$ cat src/rtl/uart_rx_pkg.sv
// ============================================================================
// Module      : uart_rx_pkg
// Description : Shared definitions for the 8N1 UART receive path: FSM state
//               encoding, oversampling sample positions, tick-index landmarks
//               of a frame and the 3-sample majority helper.
// Ports       : none (package)
// Revision    : 1.0 - initial release
// ============================================================================
`default_nettype none

package uart_rx_pkg;

  // Oversampling factor the sample positions below are laid out for.
  localparam int C_PRESCALER = 8;

  typedef enum logic [1:0] {
    ST_IDLE  = 2'd0,
    ST_START = 2'd1,
    ST_DATA  = 2'd2,
    ST_STOP  = 2'd3
  } rx_state_t;

  // Sample positions inside one bit (tick index modulo 8).
  localparam logic [2:0] C_SAMPLE_A = 3'd3;
  localparam logic [2:0] C_SAMPLE_B = 3'd4;
  localparam logic [2:0] C_SAMPLE_C = 3'd5;  // majority decided here
  localparam logic [2:0] C_BIT_LAST = 3'd7;

  // Tick indices (since start detection) where the FSM acts.
  localparam logic [6:0] C_TICK_START_VOTE = {4'd0, C_SAMPLE_C};  // 5
  localparam logic [6:0] C_TICK_START_END  = {4'd0, C_BIT_LAST};  // 7
  localparam logic [6:0] C_TICK_DATA_END   = {4'd8, C_BIT_LAST};  // 71
  localparam logic [6:0] C_TICK_STOP_VOTE  = {4'd9, C_SAMPLE_C};  // 77

  function automatic logic majority3(input logic a, input logic b, input logic c);
    return (a & b) | (a & c) | (b & c);
  endfunction

endpackage

`default_nettype wire

$ cat src/rtl/uart_baud_tick.sv
// ============================================================================
// Module      : uart_baud_tick
// Description : Oversampling tick generator. Counts 0..CLOCK_DIVIDE-1 and
//               asserts tick during the terminal count. restart forces the
//               count back to 0 so ticks align to an external event.
// Ports       : clk     - system clock
//               rst     - asynchronous active-low reset
//               restart - clear the divider (next tick CLOCK_DIVIDE clk later)
//               tick    - one-cycle oversampling tick
// Revision    : 1.0 - initial release
// ============================================================================
`default_nettype none

module uart_baud_tick #(
  parameter int CLOCK_DIVIDE = 4
) (
  input  logic clk,
  input  logic rst,
  input  logic restart,
  output logic tick
);

  localparam int              C_CW       = (CLOCK_DIVIDE > 1) ? $clog2(CLOCK_DIVIDE) : 1;
  localparam logic [C_CW-1:0] C_TERMINAL = C_CW'(CLOCK_DIVIDE - 1);

  logic [C_CW-1:0] r_count;
  logic            w_terminal;

  assign w_terminal = (r_count == C_TERMINAL);
  assign tick       = w_terminal;

  always_ff @(posedge clk or negedge rst) begin
    if (!rst) begin
      r_count <= '0;
    end else if (restart || w_terminal) begin
      r_count <= '0;
    end else begin
      r_count <= r_count + 1'b1;
    end
  end

endmodule

`default_nettype wire

$ cat src/rtl/uart_rx.sv
// ============================================================================
// Module      : uart_rx
// Description : 8x-oversampling 8N1 UART receiver, LSB first. Glitch-filtered
//               start detection and 3-sample majority voting per bit.
// Ports       : clk          - system clock, rising edge
//               rst          - asynchronous active-low reset
//               rx           - serial input (asynchronous, idles high)
//               rx_byte      - last correctly framed byte
//               received     - one-cycle pulse when rx_byte updates
//               is_receiving - high while a frame is in progress
//               rx_error     - one-cycle pulse on a framing error
// Revision    : 1.0 - initial release
// ============================================================================
`default_nettype none

module uart_rx
  import uart_rx_pkg::*;
#(
  parameter int CLOCK_RATE = 50000000,
  parameter int BAUD_RATE  = 9600,
  parameter int PRESCALER  = 8
) (
  input  logic       clk,
  input  logic       rst,
  input  logic       rx,
  output logic [7:0] rx_byte,
  output logic       received,
  output logic       is_receiving,
  output logic       rx_error
);

  localparam int CLOCK_DIVIDE = CLOCK_RATE / (BAUD_RATE * PRESCALER);

  if (CLOCK_DIVIDE < 2) begin : g_divide_check
    $error("uart_rx: CLOCK_DIVIDE must be at least 2");
  end

  if (PRESCALER != C_PRESCALER) begin : g_prescaler_check
    $error("uart_rx: only PRESCALER = 8 is supported");
  end

  rx_state_t  r_state, w_next_state;
  logic       r_rx_meta, r_rxs, r_rxs_d;
  logic [6:0] r_tick_cnt;
  logic       r_samp_a, r_samp_b;
  logic [7:0] r_shift;
  logic [7:0] r_rx_byte;
  logic       r_received, r_rx_error;

  logic       w_tick;
  logic       w_start_det;
  logic [6:0] w_k;
  logic [2:0] w_phase;
  logic       w_bit_val;
  logic       w_shift_en, w_frame_ok, w_frame_err;

  // Only a falling edge seen while idle starts a frame; a line held low after
  // a framing error never produces the 1->0 pattern until it returns high.
  assign w_start_det = (r_state == ST_IDLE) && r_rxs_d && !r_rxs;
  assign w_k         = r_tick_cnt + 7'd1;   // index of the tick now occurring
  assign w_phase     = w_k[2:0];
  assign w_bit_val   = majority3(r_samp_a, r_samp_b, r_rxs);

  uart_baud_tick #(
    .CLOCK_DIVIDE(CLOCK_DIVIDE)
  ) u_baud_tick (
    .clk    (clk),
    .rst    (rst),
    .restart(w_start_det),
    .tick   (w_tick)
  );

  always_ff @(posedge clk or negedge rst) begin
    if (!rst) begin
      r_rx_meta <= 1'b1;
      r_rxs     <= 1'b1;
      r_rxs_d   <= 1'b1;
    end else begin
      r_rx_meta <= rx;
      r_rxs     <= r_rx_meta;
      r_rxs_d   <= r_rxs;
    end
  end

  always_ff @(posedge clk or negedge rst) begin
    if (!rst) begin
      r_state <= ST_IDLE;
    end else begin
      r_state <= w_next_state;
    end
  end

  always_comb begin
    w_next_state = r_state;
    w_shift_en   = 1'b0;
    w_frame_ok   = 1'b0;
    w_frame_err  = 1'b0;
    case (r_state)
      ST_IDLE: begin
        if (w_start_det) w_next_state = ST_START;
      end
      ST_START: begin
        if (w_tick) begin
          if (w_k == C_TICK_START_VOTE && w_bit_val) begin
            w_next_state = ST_IDLE;           // false start: glitch rejected
          end else if (w_k == C_TICK_START_END) begin
            w_next_state = ST_DATA;
          end
        end
      end
      ST_DATA: begin
        if (w_tick) begin
          if (w_phase == C_SAMPLE_C) w_shift_en = 1'b1;
          if (w_k == C_TICK_DATA_END) w_next_state = ST_STOP;
        end
      end
      ST_STOP: begin
        // Decide mid stop bit and return to idle at once for re-sync margin.
        if (w_tick && w_k == C_TICK_STOP_VOTE) begin
          w_next_state = ST_IDLE;
          if (w_bit_val) w_frame_ok  = 1'b1;
          else           w_frame_err = 1'b1;
        end
      end
      default: w_next_state = ST_IDLE;
    endcase
  end

  always_ff @(posedge clk or negedge rst) begin
    if (!rst) begin
      r_tick_cnt <= '0;
      r_samp_a   <= 1'b1;
      r_samp_b   <= 1'b1;
      r_shift    <= '0;
      r_rx_byte  <= '0;
      r_received <= 1'b0;
      r_rx_error <= 1'b0;
    end else begin
      if (w_start_det) begin
        r_tick_cnt <= '0;
      end else if (w_tick && r_state != ST_IDLE) begin
        r_tick_cnt <= w_k;
      end

      if (w_tick && w_phase == C_SAMPLE_A) r_samp_a <= r_rxs;
      if (w_tick && w_phase == C_SAMPLE_B) r_samp_b <= r_rxs;

      // LSB arrives first, so shifting in at the MSB leaves D0 in bit 0.
      if (w_shift_en) r_shift <= {w_bit_val, r_shift[7:1]};

      if (w_frame_ok) r_rx_byte <= r_shift;
      r_received <= w_frame_ok;
      r_rx_error <= w_frame_err;
    end
  end

  assign rx_byte      = r_rx_byte;
  assign received     = r_received;
  assign rx_error     = r_rx_error;
  assign is_receiving = (r_state != ST_IDLE);

endmodule

`default_nettype wire

$ cat config.mk
export PLATFORM = asap7
export DESIGN_NAME = uart_rx
export DESIGN_NICKNAME = d
export VERILOG_FILES = /design/src/rtl/uart_rx_pkg.sv /design/src/rtl/uart_baud_tick.sv /design/src/rtl/uart_rx.sv
export SDC_FILE = /design/constraint.sdc
export NUM_CORES = 1
export LEC_CHECK = 0
export BUFFER_PORTS_ARGS = -buffer_cell BUFx2_ASAP7_75t_R
export CAP_MARGIN = 20
export CORE_MARGIN = 2.5
export CORE_UTILIZATION = 40
export CORNER = BC
export CTS_BUF_LIST = BUFx8_ASAP7_75t_R
export CTS_CLUSTER_DIAMETER = 30
export CTS_CLUSTER_SIZE = 8
export DETAILED_ROUTE_END_ITERATION = 6
export HOLD_SLACK_MARGIN = 12.0
export PLACE_DENSITY_LB_ADDON = 0.05
export SYNTH_ARGS = -nofsm -noshare
export SYNTH_HDL_FRONTEND = slang
export SYNTH_HIERARCHICAL = 1
export SYNTH_MINIMUM_KEEP_SIZE = 0
export SYNTH_SLANG_ARGS = --single-unit
$ cat constraint.sdc
# times in ps, capacitances in fF
create_clock -name clk -period 280 [get_ports clk]
set_clock_uncertainty 10 [all_clocks]
set_input_delay 42 -clock clk [delete_from_list [all_inputs] [get_ports clk]]
set_output_delay 42 -clock clk [all_outputs]
set_load 5 [all_outputs]
==> PnR_summary.wiki, run 1 <==
{| class="wikitable"
! Metric !! Value
|-
| Worst R2R Start || u_baud_tick/r_count[8]$_DFF_PN0_
|-
| Clock-pin transition on the worst setup and hold timing paths || 14 ps
|-
| Primary FF master, synth || DFFASRHQNx1
|-
| First-pass GRT wire length || 830 um
|-
| Fin crit period || 261.7 ps
|-
| GR M3 Demand/Resource || 6.289%
|-
| Vertical die dimension || 13.80 um
|-
| Portion of the post-synthesis area used by sequential elements || 51.41%
|-
| RSZ-0062 raised after global routing || false
|-
| Ratio of cells with drive above 1 in the final layout || 24.54%
|-
| Clk sinks || 42
|-
| Total routed wirelength || 485 um
|-
| Antenna viol nets, final || 0
|-
| Count of synthesis-stage warnings from yosys || 33
|-
| Number of iterations in the first detailed-routing pass || 4
|-
| Path category of the worst min-delay check || input pin to register
|-
| GRT Resource Usage Total || 3.195%
|-
| Setup bufs post-CTS || 0
|-
| Worst setup SP type || register
|-
| Cts bufs inserted || 5
|-
| Fin crit share || 93.47%
|-
| Starting density of the core || 42.29%
|-
| Outcome || finished, final reports clean
|-
| Clock network latency to the later pin of the worst-skew pair || 37 ps
|-
| Final-layout setup total negative slack || 0 ps
|-
| Total non-filler cell area in the finished layout || 36.54 um2
|-
| Yosys cell types || 31
|-
| Post-synthesis instance area || 30.97 um2
|-
| Final instance count without filler cells || 331
|-
| Horizontal extent of the die || 13.80 um
|-
| Total gr overflow || 0
|-
| Synth top area cells || DFFASRHQNx1 (51%), AOI21x1 (6.0%), AND3x1 (5.4%)
|-
| Worst slack at placement || 21.32 ps
|-
| Initial detailed-routing violation count || 65
|-
| Total I/O pin count || 14
|-
| Clock tree from TritonCTS || built
|-
| Detailed Place HPWL || 363.3 um
|-
| Hold Buf Count CTS || 2
|-
| Gate count of the mapped netlist || 207
|-
| Leak Pwr || 17.41 nW
|-
| Total Die Area || 190.4 um2
|-
| Most frequently used cell type in the post-synthesis netlist || DFFASRHQNx1
|-
| Cell area power density || 12530 mW/mm2
|-
| Max_cap viols || 0
|-
| Share of flip-flops with an asynchronous set or reset after synthesis || 100.0%
|-
| Critical-path maximum fanout || 14
|-
| Buffer levels on the longest clock path || 2
|-
| Largest net degree at the start of global routing || 43
|-
| Worst IR Drop VDD || 0.003474 V
|-
| Category of the most critical setup path || register to register
|-
| Crit. End Element || register
|-
| Post-route DRC violation count || 0
|-
| Worst slew margin relative to its limit || 56.68%
|-
| PnR worst setup slack || 18.27 ps
|-
| FP Rows || 31
|-
| Antenna diodes || 0
|-
| Via count || 1942
|-
| Number of global-route vias before repair || 1853
|-
| Filler Cell Count || 416
|-
| Cell area after placement || 35.40 um2
|-
| Synthesized area per cell || 0.1496 um2
|-
| Global routing usage on M4 || 1.273%
|-
| Cell chosen for the clock root || BUFx8
|-
| Total count of hold-check failures in the final report || 0
|-
| Placed Cells || 322
|-
| Final slew viol count || 0
|-
| Wirelength per Cell || 1.465 um
|-
| Busiest layer in global routing || M2
|-
| Area growth syn-to-layout || 17.98%
|-
| Depth of the CTS H-tree || 2
|-
| Worst path arrival time || 274 ps
|-
| Final GP Congestion || 0.5340
|-
| Buffers added on ports || 13
|-
| Data required, critical path || 292 ps
|-
| Fmax || 3821 MHz
|-
| Start point of the worst min-delay path || rx
|-
| Number of failing setup endpoints in the final timing report || 0
|-
| Placeable core area || 73.22 um2
|-
| DR vias/cell || 5.867
|-
| Area share of the largest cell type after synthesis || 51.41%
|-
| Global-route M2 utilization || 7.136%
|-
| Critical path startpoint || u_baud_tick/r_count[8]$_DFF_PN0_
|-
| Synthesis-stage register bit count || 42
|-
| Number of gates given a new drive strength after cts || 0
|-
| Actual slew at the worst max-slew pin || 138.6 ps
|-
| Area leader, netlist || DFFASRHQNx1
|-
| Net total in the final layout || 272
|-
| Most instantiated cells after synthesis || DFFASRHQNx1 (42), INVx1 (32), AND3x1 (19)
|}
==> placed cells by master, fill, tap and decap left out, types with 2 or more instances in the layout <==
cell type,netlist,final
DFFASRHQNx1,42,42
TIEHIx1,2,42
INVx1,32,32
AND3x1,19,19
AOI21x1,16,16
BUFx2,3,15
NAND2x1,13,13
AO21x1,11,11
AND2x2,9,9
AND3x2,7,7
OR3x1,6,6
OA21x2,6,6
OAI21x1,6,6
BUFx3,1,6
BUFx8,0,5
NOR2x1,4,4
OA211x2,4,4
AND5x1,3,3
AND4x1,3,3
OR2x2,3,3
MAJx2,2,2
AO32x1,2,2
INVx2,0,2
OR5x1,2,2
XNOR2x1,2,2
==> logic make-up (layout without fill, tap and decap cells) <==
logic type	Yosys count	after routing	synth area share [%]
adders and majority gates	2	2	0.8475
and+or+nand+nor	73	73	22.69
DFF	42	42	51.41
buffers and inverters	38	60	6.450
AOI/OAI and AO/OA	47	47	16.67
other	2	42	0.2825
xor gates and xnor gates	3	3	1.648
==> final timing paths <==
| kind | end | slack (ps) | cells after the start |
|---|---|---|---|
| worst max-delay path | rx_byte[5]$_DFFE_PN0P_ | 18 | 7 |
| worst min-delay path | r_rx_meta$_DFF_PN1_ | 17 | 3 |
| worst max register to register | rx_byte[5]$_DFFE_PN0P_ | 18 | 7 |
| worst min register to register | r_rxs$_DFF_PN1_ | 21 | 1 |
| max in group asynchronous | r_samp_b$_DFFE_PN1P_ | 182 | 1 |
| min in group asynchronous | u_baud_tick/r_count[3]$_DFF_PN0_ | 22 | 1 |
==> final cells by class <==
cell class | count | area (um2) | share of cell area [%]
Sequential cell | 42 | 15.92 | 43.58
Multi-Input combinational cell | 125 | 12.96 | 35.47
Tie cell | 42 | 1.837 | 5.028
Tap cell | 62 | 1.808 | 4.948
Timing Repair Buffer | 21 | 1.618 | 4.429
Inverter | 32 | 1.400 | 3.831
Clock buffer | 5 | 0.8748 | 2.394
Clock inverter | 2 | 0.1166 | 0.3192
==> per-stage QoR <==
| step | total power [W] | hold WS [ps] | util, % |
|---|---|---|---|
| 2_1_floorplan | 0.0002802 | 6.208 | - |
| 3_3_place_gp | 0.0003040 | 21.30 | 48.35 |
| 3_5_place_dp | 0.0003029 | 21.72 | 48.35 |
| 4_1_cts | 0.0004615 | 17.10 | 49.90 |
| 5_1_grt | 0.0004736 | 16.58 | 49.90 |
| 6_report | 0.0004576 | 17.30 | 49.90 |
==> worst max-delay path, cell delays in order (launching register included) <==
cell,delay (ps)
DFFASRHQNx1,48
AND2x2,18
AND5x1,33
AND2x2,24
AND5x2,32
OA211x2,39
NAND2x2,24
AOI21x1,13
==> registers in the layout (all words and copies together), names as in the netlist, 2 cells and up <==
| name | count |
|---|---|
| r_state | 2 |
| u_baud_tick/r_count | 10 |
| r_shift | 8 |
| rx_byte | 8 |
| r_tick_cnt | 7 |
==> power breakdown <==
part | internal [W] | switching, W | total (W)
clock | 0.0000833 | 0.0000738 | 0.000157
sequential | 0.000175 | 0.0000224 | 0.000198
combinational | 0.0000540 | 0.0000490 | 0.000103
==> routing by layer <==
| layer | wire length [um] | share of wire, % |
|---|---|---|
| M7 | 0 | 0 |
| M6 | 0 | 0 |
| M5 | 7 | 1.4 |
| M4 | 30 | 6.2 |
| M3 | 228 | 47 |
| M2 | 219 | 45 |
(Power assumes the default switching activity.)
==> run 2: changes to the inputs <==
- CORE_UTILIZATION: 40 -> 55
==> run 2 against run 1 <==
- via count is 1.8% higher
- non-clock buffer count is 2 lower
- global-route usage is 0.67 points higher
- clock power is 8% higher
- combinational power hardly changed
- routed wire length is 2.9% lower
- setup slack better by 1.8 ps
- hold slack hardly changed
- first-iteration DRC count is 3.1% higher
- fmax is 0.69% higher
- cell area is 0.76% lower
- highest routed layer unchanged
==> PnR_summary.wiki, run 2 (synthesis gave the netlist of run 1 again) <==
{| class="wikitable"
! Metric !! Value
|-
| Number of gates given a new drive strength after cts || 0
|-
| RSZ-0062 raised after global routing || false
|-
| FP Rows || 27
|-
| Number of iterations in the first detailed-routing pass || 4
|-
| Total length of routed M3 wires || 234 um
|-
| Antenna viol nets, final || 0
|-
| Critical-path cell list || AND2x2 > AND5x1 > AND2x2 > AND5x2 > OA211x2 > NAND2x2 > AOI21x1
|-
| Delay of the slowest cell on the worst path || 48 ps
|-
| Worst setup SP type || register
|-
| Cell class contributing the biggest share of worst-path delay || simple AND/OR/NAND/NOR gates
|-
| Post-route DRC violation count || 0
|-
| First-pass GRT wire length || 809 um
|-
| Number of failing setup endpoints in the final timing report || 0
|-
| Clock-pin transition on the worst setup and hold timing paths || 13 ps
|-
| Net total in the final layout || 270
|-
| Actual slew at the worst max-slew pin || 147.4 ps
|-
| Max_cap viols || 0
|-
| Number of buffers and inverters on the critical path || 0
|-
| Clock network latency to the later pin of the worst-skew pair || 37 ps
|-
| Vertical die dimension || 12.50 um
|-
| Horizontal extent of the die || 12.50 um
|-
| Wirelength per Cell || 1.463 um
|-
| Routed wire length on M4 || 34 um
|-
| Buffer levels on the longest clock path || 2
|-
| Number of global-route vias before repair || 1807
|-
| Critical-path maximum fanout || 14
|-
| Detailed Place HPWL || 354.1 um
|-
| Final-layout setup total negative slack || 0 ps
|-
| Largest net degree at the start of global routing || 43
|-
| Total Die Area || 156.3 um2
|-
| Length of routed wiring on M2 || 192 um
|-
| Hold Buf Count CTS || 2
|-
| Area growth syn-to-layout || 17.09%
|-
| Cell area power density || 12970 mW/mm2
|-
| Setup bufs post-CTS || 0
|-
| Clock tree from TritonCTS || built
|-
| GRT Resource Usage Total || 3.865%
|-
| Buffers added on ports || 13
|-
| Cell chosen for the clock root || BUFx8
|-
| Starting density of the core || 57.01%
|-
| Worst path arrival time || 273 ps
|-
| Final slew viol count || 0
|-
| Total I/O pin count || 14
|-
| Outcome || finished, final reports clean
|-
| Slowest-stage cell, CP || DFFASRHQNx1
|-
| Category of the most critical setup path || register to register
|-
| Depth of the CTS H-tree || 2
|-
| Data required, critical path || 293 ps
|-
| Cts bufs inserted || 5
|-
| Total gr overflow || 0
|-
| Most common cell type on the critical path || AND2x2
|-
| Fin crit share || 92.83%
|-
| Fin crit period || 259.9 ps
|-
| Via count || 1976
|-
| Total count of hold-check failures in the final report || 0
|-
| Fmax || 3847 MHz
|-
| Final Util || 66.75%
|-
| Register with the highest flop count || u_baud_tick/r_count
|-
| DR vias/cell || 6.137
|-
| Leak Pwr || 17.21 nW
|-
| Path category of the worst min-delay check || input pin to register
|-
| Placeable core area || 54.33 um2
|-
| Total routed wirelength || 471 um
|-
| Crit. End Element || register
|-
| Number of flip-flops in the largest register || 10
|-
| Filler Cell Count || 315
|-
| Final GP Congestion || 0.5090
|-
| Initial detailed-routing violation count || 67
|-
| Clk sinks || 42
|-
| Worst IR Drop VDD || 0.004036 V
|-
| Antenna diodes || 0
|-
| Commonest cells after routing, fill and taps aside || DFFASRHQNx1 (42), TIEHIx1 (42), INVx1 (32), AND3x1 (19), AOI21x1 (16)
|-
| Ratio of cells with drive above 1 in the final layout || 24.25%
|-
| Worst slew margin relative to its limit || 53.92%
|}
[run 2: cell types whose count changed in the layout (fill, tap and decap cells not counted), sizes merged]
cell  previous run  this run
INV             34        35
BUF             26        24
[run 2: final timing paths]
check | startpoint | end | slack, ps | depth (start not counted)
setup / recovery | u_baud_tick/r_count[8]$_DFF_PN0_ | rx_byte[4]$_DFFE_PN0P_ | 20 | 7
hold / removal | rx | r_rx_meta$_DFF_PN1_ | 17 | 3
setup reg to reg | u_baud_tick/r_count[8]$_DFF_PN0_ | rx_byte[4]$_DFFE_PN0P_ | 20 | 7
hold reg to reg | r_rx_meta$_DFF_PN1_ | r_rxs$_DFF_PN1_ | 23 | 1
max in group asynchronous | rst | r_samp_b$_DFFE_PN1P_ | 175 | 1
min in group asynchronous | rst | r_shift[0]$_DFFE_PN0P_ | 19 | 1
[run 2: power breakdown]
group	internal [W]	switching, W	total [W]
clock network	0.0000876	0.0000829	0.000170
registers	0.000175	0.0000216	0.000197
logic	0.0000540	0.0000491	0.000103
total	0.000317	0.000154	0.000470
[run 2: area by class of cell]
type	instances	area, um2	area share, %
clock buffers	5	0.8748	2.413
clock inverters	3	0.2479	0.6836
inverters	32	1.400	3.860
multi-input cells	125	12.96	35.75
flip-flops and latches	42	15.92	43.91
well taps	54	1.575	4.343
tie cells	42	1.837	5.066
repair buffers	19	1.443	3.981
[run 2: worst register-to-register path, stage by stage, from the launching register on]
cell	delay [ps]
DFFASRHQNx1	48
AND2x2	19
AND5x1	33
AND2x2	25
AND5x2	32
OA211x2	39
NAND2x2	26
AOI21x1	14
[run 2: layer usage]
metal  up-vias  share of wire, %  track usage (%)
M2        1114                41            8.696
M4           8               7.2            1.486
M5           0               1.9            1.118
M1         771                 -                -
M3          83                50            7.475
M7           -                 0                0
M6           0                 0                0
[run 2: stage by stage]
step / worst slack [ps] / hold WS [ps] / instances / power [W] / cell area (um2)
final: 20.07 / 17.32 / 322 / 0.0004702 / 36.26
after floorplan: 12.62 / 6.208 / 247 / 0.0002802 / 32.72
after detailed placement: 22.43 / 23.19 / 312 / 0.0003025 / 34.99
after CTS: 20.28 / 17.09 / 322 / 0.0004718 / 36.26
after global placement: 26.22 / 20.96 / 312 / 0.0003022 / 34.99
after global routing: 13.36 / 16.70 / 322 / 0.0004857 / 36.26
